## src/rtl/param_entry_pkg.sv

```systemverilog
// Shared state encoding, value width and value-step helper for the button parameter-entry front end.
package param_entry_pkg;

  localparam int VW = 4;

  typedef enum logic [1:0] {
    ST_RUN        = 2'd0,
    ST_EDIT_START = 2'd1,
    ST_EDIT_STOP  = 2'd2
  } state_t;

  // inc and dec arriving together cancel out; both directions wrap mod 2**VW
  function automatic logic [VW-1:0] step_val(input logic [VW-1:0] v, input logic inc, input logic dec);
    logic [VW-1:0] r;
    r = v;
    if (inc && !dec)      r = v + 1'b1;
    else if (dec && !inc) r = v - 1'b1;
    return r;
  endfunction

endpackage

```

## src/rtl/btn_debounce.sv

```systemverilog
// Button conditioner: 2-FF sync, DEB_CYCLES stable-sample debounce, registered 1-cycle press pulse.
// press rises DEB_CYCLES+3 edges after a clean raw 0->1; no backpressure, release yields no pulse.
module btn_debounce #(
  parameter int DEB_CYCLES = 1_000_000
) (
  input  logic clk_in,
  input  logic rst,
  input  logic btn_raw,
  output logic level,
  output logic press
);

  localparam int CW = $clog2(DEB_CYCLES + 1);

  logic          sync1;
  logic          sync2;
  logic          level_d;
  logic [CW-1:0] deb_cnt;

  always_ff @(posedge clk_in) begin
    if (rst) begin
      sync1 <= 1'b0;
      sync2 <= 1'b0;
    end else begin
      sync1 <= btn_raw;
      sync2 <= sync1;
    end
  end

  // counter only runs while the sample disagrees with the accepted level
  always_ff @(posedge clk_in) begin
    if (rst) begin
      deb_cnt <= '0;
      level   <= 1'b0;
    end else if (sync2 == level) begin
      deb_cnt <= '0;
    end else if (deb_cnt == CW'(DEB_CYCLES - 1)) begin
      deb_cnt <= '0;
      level   <= ~level;
    end else begin
      deb_cnt <= deb_cnt + 1'b1;
    end
  end

  always_ff @(posedge clk_in) begin
    if (rst) begin
      level_d <= 1'b0;
      press   <= 1'b0;
    end else begin
      level_d <= level;
      press   <= level & ~level_d;
    end
  end

endmodule

```

## src/rtl/btn_param_entry.sv

```systemverilog
// Debounced inc/dec/mode editing of counter start/stop values; outputs update DEB_CYCLES+4 edges after a raw press.
// No backpressure: every press pulse is acted on (or discarded) in the cycle it appears.
module btn_param_entry
  import param_entry_pkg::*;
#(
  parameter int          DEB_CYCLES   = 1_000_000,
  parameter int          BLINK_CYCLES = 25_000_000,
  parameter logic [VW-1:0] START_RST  = 4'd0,
  parameter logic [VW-1:0] STOP_RST   = 4'd9
) (
  input  logic          clk_in,
  input  logic          rst,
  input  logic          btn_inc,
  input  logic          btn_dec,
  input  logic          btn_mode,
  output logic [VW-1:0] start_vl,
  output logic [VW-1:0] stop_vl,
  output logic [1:0]    edit_sel,
  output logic          run,
  output logic          blink
);

  localparam int BW = $clog2(BLINK_CYCLES + 1);

  logic          inc_p;
  logic          dec_p;
  logic          mode_p;
  state_t        state;
  state_t        state_nxt;
  logic [BW-1:0] blink_cnt;

  btn_debounce #(.DEB_CYCLES(DEB_CYCLES)) u_deb_inc (
    .clk_in(clk_in), .rst(rst), .btn_raw(btn_inc), .level(), .press(inc_p)
  );

  btn_debounce #(.DEB_CYCLES(DEB_CYCLES)) u_deb_dec (
    .clk_in(clk_in), .rst(rst), .btn_raw(btn_dec), .level(), .press(dec_p)
  );

  btn_debounce #(.DEB_CYCLES(DEB_CYCLES)) u_deb_mode (
    .clk_in(clk_in), .rst(rst), .btn_raw(btn_mode), .level(), .press(mode_p)
  );

  always_ff @(posedge clk_in) begin
    if (rst) state <= ST_RUN;
    else     state <= state_nxt;
  end

  always_comb begin
    state_nxt = state;
    if (mode_p) begin
      case (state)
        ST_RUN:        state_nxt = ST_EDIT_START;
        ST_EDIT_START: state_nxt = ST_EDIT_STOP;
        default:       state_nxt = ST_RUN;
      endcase
    end
  end

  // a mode press takes priority; inc/dec in that cycle are dropped
  always_ff @(posedge clk_in) begin
    if (rst) begin
      start_vl <= START_RST;
      stop_vl  <= STOP_RST;
    end else if (!mode_p) begin
      if (state == ST_EDIT_START) start_vl <= step_val(start_vl, inc_p, dec_p);
      if (state == ST_EDIT_STOP)  stop_vl  <= step_val(stop_vl, inc_p, dec_p);
    end
  end

  // restart the blink phase on every state change so the new digit starts visible
  always_ff @(posedge clk_in) begin
    if (rst) begin
      blink_cnt <= '0;
      blink     <= 1'b0;
    end else if (state_nxt != state || state == ST_RUN) begin
      blink_cnt <= '0;
      blink     <= 1'b0;
    end else if (blink_cnt == BW'(BLINK_CYCLES - 1)) begin
      blink_cnt <= '0;
      blink     <= ~blink;
    end else begin
      blink_cnt <= blink_cnt + 1'b1;
    end
  end

  assign edit_sel = state;
  assign run      = (state == ST_RUN);

endmodule

```

## config.mk

```make
export PLATFORM = asap7
export DESIGN_NAME = btn_param_entry
export DESIGN_NICKNAME = d
export VERILOG_FILES = /design/src/rtl/param_entry_pkg.sv /design/src/rtl/btn_debounce.sv /design/src/rtl/btn_param_entry.sv
export SDC_FILE = /design/constraint.sdc
export NUM_CORES = 1
export LEC_CHECK = 0
export BUFFER_PORTS_ARGS = -buffer_cell BUFx2_ASAP7_75t_R
export CAP_MARGIN = 20
export CORE_ASPECT_RATIO = 0.6
export CORE_MARGIN = 1.5
export CORE_UTILIZATION = 35
export CORNER = BC
export DETAILED_ROUTE_END_ITERATION = 10
export GPL_TIMING_DRIVEN = 0
export PLACE_DENSITY = 0.5
export RECOVER_POWER = 100
export REMOVE_ABC_BUFFERS = 1
export SLEW_MARGIN = 20
export SYNTH_ARGS = -nofsm -noshare
export SYNTH_HDL_FRONTEND = slang
export SYNTH_SLANG_ARGS = --single-unit
```

## constraint.sdc

```tcl
# times in ps, capacitances in fF
create_clock -name clk_in -period 330 [get_ports clk_in]
set_clock_uncertainty 20 [all_clocks]
set_input_delay 66 -clock clk_in [delete_from_list [all_inputs] [get_ports clk_in]]
set_output_delay 66 -clock clk_in [all_outputs]
set_load 1 [all_outputs]
```

=== Yosys cells after proc, flatten, opt, wreduce, memory -nomap -nowiden ===
Index checks and enable logic that the tools add are counted.

* Word-level logic and storage cells: 78
* Flip-flop bits (word level): 111
* Input bits: 5
* Output and inout port bits: 12
* Bits in latches: 0
* ROM bits: 0
* Memories: 0
* Memory bits (writable): 0

* $add $sub $neg: 8
* Shifts and indexed selects: 0
* Multiply operators: 0
* Bitwise operators: 14
* Multiplexer cells: 6
* Divide/modulo/power cells: 0
* Eq/ne operators: 10
* Order comparisons: 0
* Reduce and logical (&&, ||, !) cells: 17

{| class="wikitable"
|+ Operator list
! cell !! number
|-
| $add A20 B1 Y20 const B || 3
|-
| $eq A20 B20 Y1 const B || 3
|-
| $add A25 B1 Y25 const B || 1
|-
| $eq A25 B25 Y1 const B || 1
|-
| $mux W4 || 4
|-
| $reduce_or A3 Y1 || 4
|-
| $not A1 Y1 || 11
|-
| $add A4 B1 Y4 const B || 2
|-
| $sub A4 B1 Y4 const B || 2
|-
| $reduce_and A2 Y1 || 3
|-
| $reduce_and A3 Y1 || 2
|-
| $pmux W2 S2 || 1
|-
| $and A1 B1 Y1 || 3
|-
| $eq A1 B1 Y1 || 3
|-
| $eq A2 B1 Y1 const B || 1
|-
| $eq A2 B2 Y1 const B || 1
|-
| $logic_and A1 B1 Y1 || 2
|-
| $logic_not A1 Y1 || 2
|-
| $logic_not A2 Y1 || 1
|-
| $mux W2 || 1
|-
| $ne A2 B2 Y1 || 1
|-
| $reduce_bool A2 Y1 || 1
|-
| $reduce_or A2 Y1 || 1
|-
| $logic_or A1 B1 Y1 || 1
|}

=== Logic depth before layout (Yosys ltp) ===
Gate-level depths: netlist of the first run.

* Depth in word-level cells: 6
* Gate-level depth with buffers: 8
* Gate-level depth less buffers: 7

=== Hierarchy ===
A second synthesis of the first run with hierarchy kept.

* Cell total of the unflattened synthesis: 497
* Area, all modules: 70.509 µm²

{| class="wikitable"
|+ By module, submodules not included
! module !! sequential area each (µm²) !! cells each !! times used !! area an instance (µm²)
|-
| btn_debounce || 7.290 || 104 || 3 || 15.163
|-
| btn_param_entry || 10.498 || 185 || 1 || 25.019
|}

=== Worst setup path after synthesis of the first run ===
Ideal clock, no wire load.

* Path kind: reg-to-reg
* Start point: register blink_cnt[0]
* End point: register blink_cnt[18]
* Data required time: 295.1 ps
* Stages on the path, launching flop included: 7
* Slack: 78.2 ps
* Period minus slack after synthesis: 251.8 ps
* Library setup time: 14.9 ps
* Buffers on the path: 1
* Arrival: 216.8 ps
* Cell sequence: DFFHQNx1 > OR5x2 > OR4x1 > BUFx3 > OR5x1 > XOR2x2 > AND2x4

* Word-level cells in the longest chain between the ends: 2
* Elaborated cells between the ends (all ways): 3
* Classes of those cells: add/sub: 1; eq/ne: 1; reduce/logical: 1

{| class="wikitable"
|+ RTL lines
! element !! line !! source
|-
| from (decl) || btn_param_entry.sv:30 || <nowiki>logic [BW-1:0] blink_cnt;</nowiki>
|-
| from (signal assigned) || btn_param_entry.sv:83 || <nowiki>blink_cnt <= blink_cnt + 1'b1;</nowiki>
|-
| parallel branches: the longest is 2 deep, another holds $add A25 B1 Y25 || - ||
|}

Parallel ways; which one is timed is not known.
A chain may end at the register's enable or synchronous reset.

=== Worst setup path in the final report of the first run ===
* Start point: register u_deb_mode.deb_cnt[0]
* End point: register u_deb_mode.deb_cnt[15]

* Word-level cells in the longest chain between the ends: 2
* Elaborated cells between the ends (all ways): 3
* Classes of those cells: add/sub: 1; eq/ne: 1; reduce/logical: 1

{| class="wikitable"
|+ RTL lines
! element !! line !! source
|-
| from (decl) || btn_debounce.sv:18 || <nowiki>logic [CW-1:0] deb_cnt;</nowiki>
|-
| from (signal assigned) || btn_debounce.sv:41 || <nowiki>deb_cnt <= deb_cnt + 1'b1;</nowiki>
|-
| parallel branches: the longest is 2 deep, another holds $add A20 B1 Y20 || - ||
|}

Parallel ways; which one is timed is not known.

==> results of run 1 <==
state kept, by name, indices dropped and copies added (netlist names), 2 cells and up:
name / cells
u_deb_inc.deb_cnt: 20
stop_vl: 4
start_vl: 4
edit_sel: 2
u_deb_dec.deb_cnt: 20
blink_cnt: 25
u_deb_mode.deb_cnt: 20
cell usage after synthesis:
library cell / n / share of area
DFFHQNx1: 111 / 0.46
AND3x1: 68 / 0.085
NAND2x1: 59 / 0.074
AND2x2: 32 / 0.040
OR3x1: 32 / 0.040
INVx1: 31 / 0.019
OR2x2: 25 / 0.031
OR4x1: 24 / 0.035
OAI21x1: 20 / 0.033
XOR2x2: 13 / 0.030
NOR2x1: 12 / 0.015
XNOR2x2: 12 / 0.028
OR5x1: 9 / 0.015
BUFx2: 7 / 0.0073
OA211x2: 6 / 0.010
AND4x1: 5 / 0.0073
AND5x1: 5 / 0.0083
AO21x1: 4 / 0.0050
BUFx3: 4 / 0.0050
AOI211x1: 3 / 0.0075
AND2x4: 2 / 0.0042
AND3x2: 2 / 0.0029
AOI21x1: 2 / 0.0033
FAx1: 2 / 0.0058
OA21x2: 2 / 0.0029
OR4x2: 2 / 0.0033
XNOR2x1: 2 / 0.0050
BUFx12f: 1 / 0.0038
NAND3x1: 1 / 0.0023
NOR3x1: 1 / 0.0023
NOR3x2: 1 / 0.0042
OR5x2: 1 / 0.0019
how the worst max path moves through the flow:
stage / startpoint / endpoint / cells past startpoint
2_1_floorplan: blink_cnt[0]$_SDFF_PP0_ / blink_cnt[18]$_SDFF_PP0_ / 5
3_3_place_gp: rst / u_deb_dec.deb_cnt[15]$_SDFF_PP0_ / 6
3_5_place_dp: rst / u_deb_dec.deb_cnt[15]$_SDFF_PP0_ / 6
4_1_cts: blink_cnt[0]$_SDFF_PP0_ / blink_cnt[18]$_SDFF_PP0_ / 5
5_1_grt: u_deb_mode.deb_cnt[0]$_SDFF_PP0_ / u_deb_mode.deb_cnt[15]$_SDFF_PP0_ / 5
6_report: u_deb_mode.deb_cnt[0]$_SDFF_PP0_ / u_deb_mode.deb_cnt[15]$_SDFF_PP0_ / 5
layout make-up:
cell class	count	area (um2)	area share
well taps	80	2.33	0.0315
repair buffers	16	1.17	0.0158
flip-flops and latches	111	32.4	0.437
inverters	31	1.36	0.0183
clock inverters	1	0.0729	0.000985
clock buffers	15	1.85	0.0250
multi-input cells	347	34.9	0.471
per-layer routing:
layer | routed length (um) | share of wire | track usage
M5 | 23 | 0.021 | 0.0118
M3 | 441 | 0.41 | 0.0727
M7 | 0 | 0 | 0
M6 | 0 | 0 | 0
M4 | 59 | 0.054 | 0.0189
M2 | 558 | 0.52 | 0.121
metrics by stage:
step	hold slack, ps	util
after floorplan	12.4	-
after global placement	13.1	0.368
after detailed placement	13.2	0.368
after CTS	2.14	0.378
after global routing	0.532	0.377
final	3.98	0.377
power by group:
group / switching, uW / internal (uW)
logic: 5.63 / 3.64
clock network: 164 / 137
registers: 1.47 / 504
total: 171 / 645
logic make-up (layout without fill, tap and decap cells):
logic type,count (synthesis),in the layout,share of synthesized area
compound gates,37,37,0.0621
fa+ha+maj,2,2,0.00583
buf+inv,43,63,0.0354
xor+xnor,27,27,0.0623
simple gates,281,281,0.372
flops,111,111,0.463
==> metrics.txt, run 1 <==
Max Fclk=3550 MHz; Initial Util=0.356; Detailed Route Iter0 Violations=145; DR pass1 iterations=2; Critical Path, Cell by Cell=OR5x1, NOR2x1, AND5x1, NOR3x1, OA211x2; Max-Slew Margin vs Limit=0.533; share of layout cells above drive strength 1=0.242; placed cell count=roughly 590; Longest Clk Path Bufs=2; largest net degree at the start of global routing=21; Worst EP arrival=310 ps; most common cell after layout, fill and taps aside=DFFHQNx1; Std-Cell Rows=40; CTS H-tree lvls=3; nets=523; diode count=0; DP Area=a little over 70 um2; Critical-path top delay cell=OR5x1; Startpoint Class=flip-flop; grt ovf=0; filler instances=905; DR vias/cell=6.93; pre-CTS setup slack=31.9 ps; WS Path Type=flip-flop to flip-flop; PostCTS Resize Cnt=0; Buf/Inv on CP=0; post-CTS setup buffer count=0; wire per inst=around 1.8 um; wire length of the first global-routing pass=1.79 mm; RD Place Congestion=0.529; non-filler cells, final=approximately 600; Reg clk slew, reported paths=roughly 24 ps; fin area=74.0 um2; register area share after synthesis=0.463; Hold WC Path Type=input pin to flip-flop; post-route setup slack=48.7 ps; CTS buffer count=9; Die Wd=21.3 um; Area Overhead vs Synth=5.81%; most frequent cells in the layout=DFFHQNx1 (111), AND3x1 (68), NAND2x1 (59); Synth cell types=32; VDD IR max=around 3.1 mV; RSZ-0062 raised after global routing=false; CTS Hold Bufs=0; pins over their slew limit=0; status=complete, no violations; Final Hold Fails=0; Crit path largest cell delay=52 ps; dpl hpwl=roughly 780 um; total power=816 uW; Final ANT Viol Nets=0; mapped cell area=70.0 um2; min Tclk post-route=281 ps; CP required=359 ps; via count=around 4200; Setup Viol. Count Final=0; Worst R2R Path Depth=5; vias in the first global route=3827; Clock Tree Root=BUFx4; Slew @ Worst Pin=149 ps; crit-path max FO=19; WHS Path Cells=2; TritonCTS clock tree=done; total track usage=0.0455; cells after synthesis=between 500 and 600; # IOs=17; Die H=14.0 um; total core area=197 um2; delay-heaviest family, CP=simple AND/OR/NAND/NOR gates; Seq cells post-synth=about 110; Max Cap Viol=0; Avg Cell Area, Syn=approximately 0.14 um2; DRC=0; final WL=between 1 and 1.5 mm; final worst path period share=0.852; Ys Warns=1; worst reg2reg startpoint=u_deb_mode.deb_cnt[0]$_SDFF_PP0_; Worst-Skew Late Latency=51 ps; reg2reg end=u_deb_mode.deb_cnt[15]$_SDFF_PP0_; CP endpoint kind=flip-flop; Leakage=about 0.045 uW; PwrDens=11000 mW/mm2; Hold Crit Start=btn_mode; clk sinks=111; FF-to-FF setup slack=between 40 and 50 ps; Min-Delay Endpoint=u_deb_mode.sync1$_SDFF_PP0_; I/O Buffers=16; Setup TNS=0 ps; full die area=297 um2
Power figures use the tool's default switching activity.
==> run 2: changes to the inputs <==
- CAP_MARGIN: 20 -> 5
- CELL_PAD_IN_SITES_DETAIL_PLACEMENT: default -> 0
- CELL_PAD_IN_SITES_GLOBAL_PLACEMENT: default -> 1
- GPL_ROUTABILITY_DRIVEN: default -> 0
- PLACE_DENSITY: 0.5 -> 0.59
==> run 2 against run 1 <==
Setup slack got worse by 4.2 ps. Final cell count unchanged. Critical path depth unchanged. Core utilization about the same. Via count shrank 1.4%. Register-to-register slack worse by 4 ps. Fmax down 1.5%. Final area is 0.12% higher. Combinational power rose by 0.9%. Worst hold slack improved by 0.36 ps. Non-clock buffer count did not move. Count of clock-buffer cells in the layout fell by 1. Highest routed layer unchanged.
==> metrics.txt, run 2 (same netlist as run 1, synthesis figures left out) <==
DR vias/cell=6.83 (-1.4%); Detailed Route Iter0 Violations=87 (-40%); crit-path max FO=19 (unchanged); Worst R2R Path Depth=5 (unchanged); WS Path Type=flip-flop to flip-flop; vias in the first global route=3748 (-2.1%); wire length of the first global-routing pass=1.79 mm (about the same); share of layout cells above drive strength 1=0.242 (unchanged); dpl hpwl=769 um (-1.2%); Crit path largest cell delay=52 ps (about the same); Critical Path, Cell by Cell=OR5x1, NOR2x1, AND5x1, NOR3x1, OA211x2; Setup Viol. Count Final=0 (unchanged); post-CTS setup buffer count=0 (unchanged); hold slack=4.35 ps (+0.364 ps); # IOs=17 (unchanged); final WL=1.08 mm (-0.65%); Max Fclk=3500 MHz (-1.5%); filler instances=933 (+3.1%); FF-to-FF setup slack=44 ps (-4 ps); Max Cap Viol=0 (unchanged); Startpoint Class=flip-flop; largest net degree at the start of global routing=21 (unchanged); Worst EP arrival=316 ps (+6 ps); PwrDens=10900 mW/mm2 (-1.4%); Largest Register=blink_cnt; Reg clk slew, reported paths=26 ps (+2 ps); min Tclk post-route=286 ps (+4.24 ps); most frequent cells in the layout=DFFHQNx1 (111), AND3x1 (68), NAND2x1 (59); Std-Cell Rows=40 (unchanged); total track usage=0.0459 (+0.000389); Final Hold Fails=0 (unchanged); Die H=14.0 um (unchanged); pins over their slew limit=0 (unchanged); Min-Delay Endpoint=u_deb_dec.sync1$_SDFF_PP0_; placed cell count=585 (unchanged); full die area=297 um2 (unchanged); Hold Crit Start=btn_dec; Clock Tree Root=BUFx4; DRC=0 (unchanged); Worst-Skew Late Latency=52 ps (about the same); Die Wd=21.3 um (unchanged); clk sinks=111 (unchanged); status=complete, no violations; grt ovf=0 (unchanged); Max-Slew Margin vs Limit=0.520 (-0.0129); Initial Util=0.356 (unchanged); PostCTS Resize Cnt=0 (unchanged); CP required=361 ps (+2 ps); Setup TNS=0 ps (unchanged); Critical-path top delay cell=OA211x2; Longest Clk Path Bufs=2 (unchanged); most common cell after layout, fill and taps aside=DFFHQNx1; CP endpoint kind=flip-flop; WHS Path Cells=2 (unchanged); CTS H-tree lvls=3 (unchanged); delay-heaviest family, CP=simple AND/OR/NAND/NOR gates; Multi-input gate area=34.9 um2 (unchanged); VDD IR max=3.28 mV (+4.1%); diode count=0 (unchanged); Largest register FFs=25 (unchanged); Slew @ Worst Pin=154 ps (+4.14 ps); Area Overhead vs Synth=5.94%; nets=523 (unchanged); TritonCTS clock tree=done; total core area=197 um2 (unchanged); via count=4102 (-1.4%); CTS buffer count=9 (unchanged); I/O Buffers=16 (unchanged); Final ANT Viol Nets=0 (unchanged); register area=32.4 um2 (unchanged); Leakage=0.0447 uW (-0.29%); DR pass1 iterations=4 (+2); Hold WC Path Type=input pin to flip-flop; RSZ-0062 raised after global routing=false; total power=805 uW (-1.3%); final worst path period share=0.865 (+0.0128); wire per inst=1.79 um (-0.65%); worst reg2reg startpoint=u_deb_mode.deb_cnt[0]$_SDFF_PP0_; CTS Hold Bufs=0 (unchanged); non-filler cells, final=601 (unchanged); Buf/Inv on CP=0 (unchanged); reg2reg end=u_deb_mode.deb_cnt[15]$_SDFF_PP0_
-- run 2: cell count changes in the layout (fill, tap and decap cells not counted) --
cell,delta
CKINVDCx5p33,+1
BUFx24,-1
BUFx2,-1
INVx6,+1
INVx3,-1
BUFx12,+1
-- run 2: worst max-delay path by stage --
stage | from | end | slack [ps] | cells past startpoint
2_1_floorplan | blink_cnt[0]$_SDFF_PP0_ | blink_cnt[18]$_SDFF_PP0_ | 75 | 5
5_1_grt | u_deb_mode.deb_cnt[0]$_SDFF_PP0_ | u_deb_mode.deb_cnt[15]$_SDFF_PP0_ | 39 | 5
4_1_cts | blink_cnt[0]$_SDFF_PP0_ | blink_cnt[18]$_SDFF_PP0_ | 64 | 5
6_report | u_deb_mode.deb_cnt[0]$_SDFF_PP0_ | u_deb_mode.deb_cnt[15]$_SDFF_PP0_ | 44 | 5
3_3_place_gp | rst | u_deb_dec.deb_cnt[15]$_SDFF_PP0_ | 27 | 6
3_5_place_dp | rst | u_deb_dec.deb_cnt[15]$_SDFF_PP0_ | 28 | 6
-- run 2: metrics by stage --
step	instance area, um2	utilization	worst slack [ps]
after floorplan	68.8	-	75.3
after global placement	72.3	0.368	27.4
after detailed placement	72.3	0.368	27.9
after CTS	74.4	0.378	64.0
after global routing	74.1	0.377	38.9
final	74.1	0.377	44.4
-- run 2: layer usage --
layer,track usage,vias up,wire [um]
M4,0.0183,21,56
M7,0,-,0
M2,0.124,2224,569
M6,0,0,0
M5,0.0136,0,25
M1,-,1745,-
M3,0.0714,112,425
-- run 2: power breakdown --
group	internal [uW]	leakage (uW)	switching (uW)	total (uW)
combinational	3.65	0.0251	5.71	9.38
clock	118	0.00141	172	290
sequential	504	0.0182	1.37	506
total	626	0.0447	179	805
-- run 2: final cells by class --
| type | instances | share of cell area |
|---|---|---|
| timing repair buffer | 16 | 0.0157 |
| sequential | 111 | 0.437 |
| clock inverter | 2 | 0.00590 |
| multi-input combinational | 347 | 0.471 |
| tap | 80 | 0.0315 |
| clock buffer | 14 | 0.0212 |
| inverter | 31 | 0.0183 |
==> run 3: changes to the inputs <==
- CORE_UTILIZATION: 35 -> 45
- GPL_TIMING_DRIVEN: 0 -> default
- PLACE_DENSITY: 0.59 -> 0.72
- SETUP_SLACK_MARGIN: default -> 10.0
==> run 3 against run 2 <==
Wire length fell by 0.65%. Clock power rose by 12%. Die area fell by 18%. Critical path depth did not move. Highest routed layer unchanged.
==> metrics.txt, run 3 (same netlist as run 1, synthesis figures left out) <==
status=complete, no violations; Largest Register=blink_cnt; Slew @ Worst Pin=99.6 ps (-53.9 ps); final worst path period share=0.845 (-0.0203); Setup TNS=0 ps (unchanged); final WL=1.07 mm (-0.65%); Worst EP arrival=308 ps (-8 ps); crit-path max FO=19 (unchanged); DR vias/cell=7.00 (+2.6%); Switch Pwr=192 uW (+6.8%); total track usage=0.0553 (+0.00936); Final Hold Fails=0 (unchanged); CTS H-tree lvls=3 (unchanged); Initial Util=0.462 (+0.106); TritonCTS clock tree=done; grt ovf=0 (unchanged); PostCTS Resize Cnt=0 (unchanged); Die Wd=19.1 um (-10%); largest net degree at the start of global routing=21 (unchanged); DRC=0 (unchanged); most frequent cells in the layout=DFFHQNx1 (111), AND3x1 (68), NAND2x1 (59); full die area=242 um2 (-18%); total core area=152 um2 (-23%); Largest register FFs=25 (unchanged); RSZ-0062 raised after global routing=false; CP required=360 ps (about the same); Max Fclk=3590 MHz (+2.4%); VDD IR max=5.13 mV (+57%); Reg clk slew, reported paths=26 ps (about the same); Internal Power=649 uW (+3.7%); Reg power frac=0.602 (-0.026); Critical Path, Cell by Cell=OR5x1, NOR2x1, AND5x1, NOR3x1, OA211x2; Max-Slew Margin vs Limit=0.689 (+0.169); post-CTS setup buffer count=0 (unchanged); DP Area=72.2 um2 (-0.16%); Crit path largest cell delay=51 ps (about the same); pins over their slew limit=0 (unchanged); fin area=74.1 um2 (about the same); switching share of power=0.228 (+0.00499); wire length of the first global-routing pass=1.81 mm (+0.84%); clk sinks=111 (unchanged); # IOs=17 (unchanged); Clock Tree Root=BUFx4; CP endpoint kind=flip-flop; PwrDens=11300 mW/mm2 (+4.4%); Die H=12.7 um (-9.3%); Detailed Route Iter0 Violations=86 (-1.1%); Std-Cell Rows=35 (-13%); via count=4152 (+1.2%); Max Cap Viol=0 (unchanged); Final ANT Viol Nets=0 (unchanged); Hold WC Path Type=input pin to flip-flop; Startpoint Class=flip-flop; I/O Buffers=16 (unchanged); Comb power frac=0.011 (about the same); diode count=0 (unchanged); CTS Hold Bufs=0 (unchanged); Longest Clk Path Bufs=2 (unchanged); most common cell after layout, fill and taps aside=DFFHQNx1; min Tclk post-route=279 ps (-6.70 ps); Leakage=0.0453 uW (+1.2%); nets=525 (+0.38%); share of layout cells above drive strength 1=0.245 (+0.00290); Critical-path top delay cell=OA211x2; Setup Viol. Count Final=0 (unchanged); WS Path Type=flip-flop to flip-flop; dpl hpwl=783 um (+1.8%); wire per inst=1.80 um (+0.69%); Area Overhead vs Synth=5.92% (about the same); vias in the first global route=3803 (+1.5%); Worst-Skew Late Latency=51 ps (about the same); DR pass1 iterations=3 (-1); CTS buffer count=9 (unchanged); Clock Power Share=0.387 (+0.027)
-- run 3: power by group through the flow --
stage	sequential (uW)	combinational (uW)	clock, uW
floorplan	527	6.36	0
global placement	527	10.1	0
detailed placement	527	10.1	0
CTS	506	10.2	331
global route	506	10.2	343
finish	506	9.66	325
-- run 3: area by class of cell --
class | count | area [um2]
well taps | 70 | 2.04
flip-flops and latches | 111 | 32.4
clock inverters | 5 | 0.554
fillers | 751 | 77.4
repair buffers | 18 | 1.31
inverters | 31 | 1.36
multi-input cells | 347 | 34.9
clock buffers | 11 | 1.59
-- run 3: final timing paths --
kind	slack (ps)	startpoint	cells after the start	end
hold / removal	4	btn_inc	2	u_deb_inc.sync1$_SDFF_PP0_
hold reg to reg	11	u_deb_dec.sync1$_SDFF_PP0_	1	u_deb_dec.sync2$_SDFF_PP0_
setup reg to reg	51	u_deb_mode.deb_cnt[0]$_SDFF_PP0_	5	u_deb_mode.deb_cnt[15]$_SDFF_PP0_
setup / recovery	51	u_deb_mode.deb_cnt[0]$_SDFF_PP0_	5	u_deb_mode.deb_cnt[15]$_SDFF_PP0_
-- run 3: metal layers --
metal | wire length [um] | share of wire | GRT usage | up-vias
M7 | 0 | 0 | 0 | -
M6 | 0 | 0 | 0 | 0
M5 | 15 | 0.014 | 0.00882 | 0
M4 | 62 | 0.058 | 0.0212 | 22
M3 | 442 | 0.41 | 0.0909 | 129
M2 | 548 | 0.51 | 0.151 | 2254
M1 | - | - | - | 1747
-- run 3: stage by stage --
stage	setup slack, ps	hold slack [ps]	std cells	power [uW]	util
2_1_floorplan	75.3	12.4	489	533	-
6_report	51.1	3.91	593	841	0.489
5_1_grt	42.5	1.93	593	859	0.489
3_3_place_gp	66.1	13.7	577	537	0.477
4_1_cts	66.9	2.44	593	847	0.491
3_5_place_dp	64.7	13.6	577	537	0.477
-- run 3: worst max-delay path: cells and delay by family, from the launching register on --
kind	cells	cell delay, ps
AND/OR/NAND/NOR	4	153
AO/OA/AOI/OAI	1	51
flip-flops	1	51
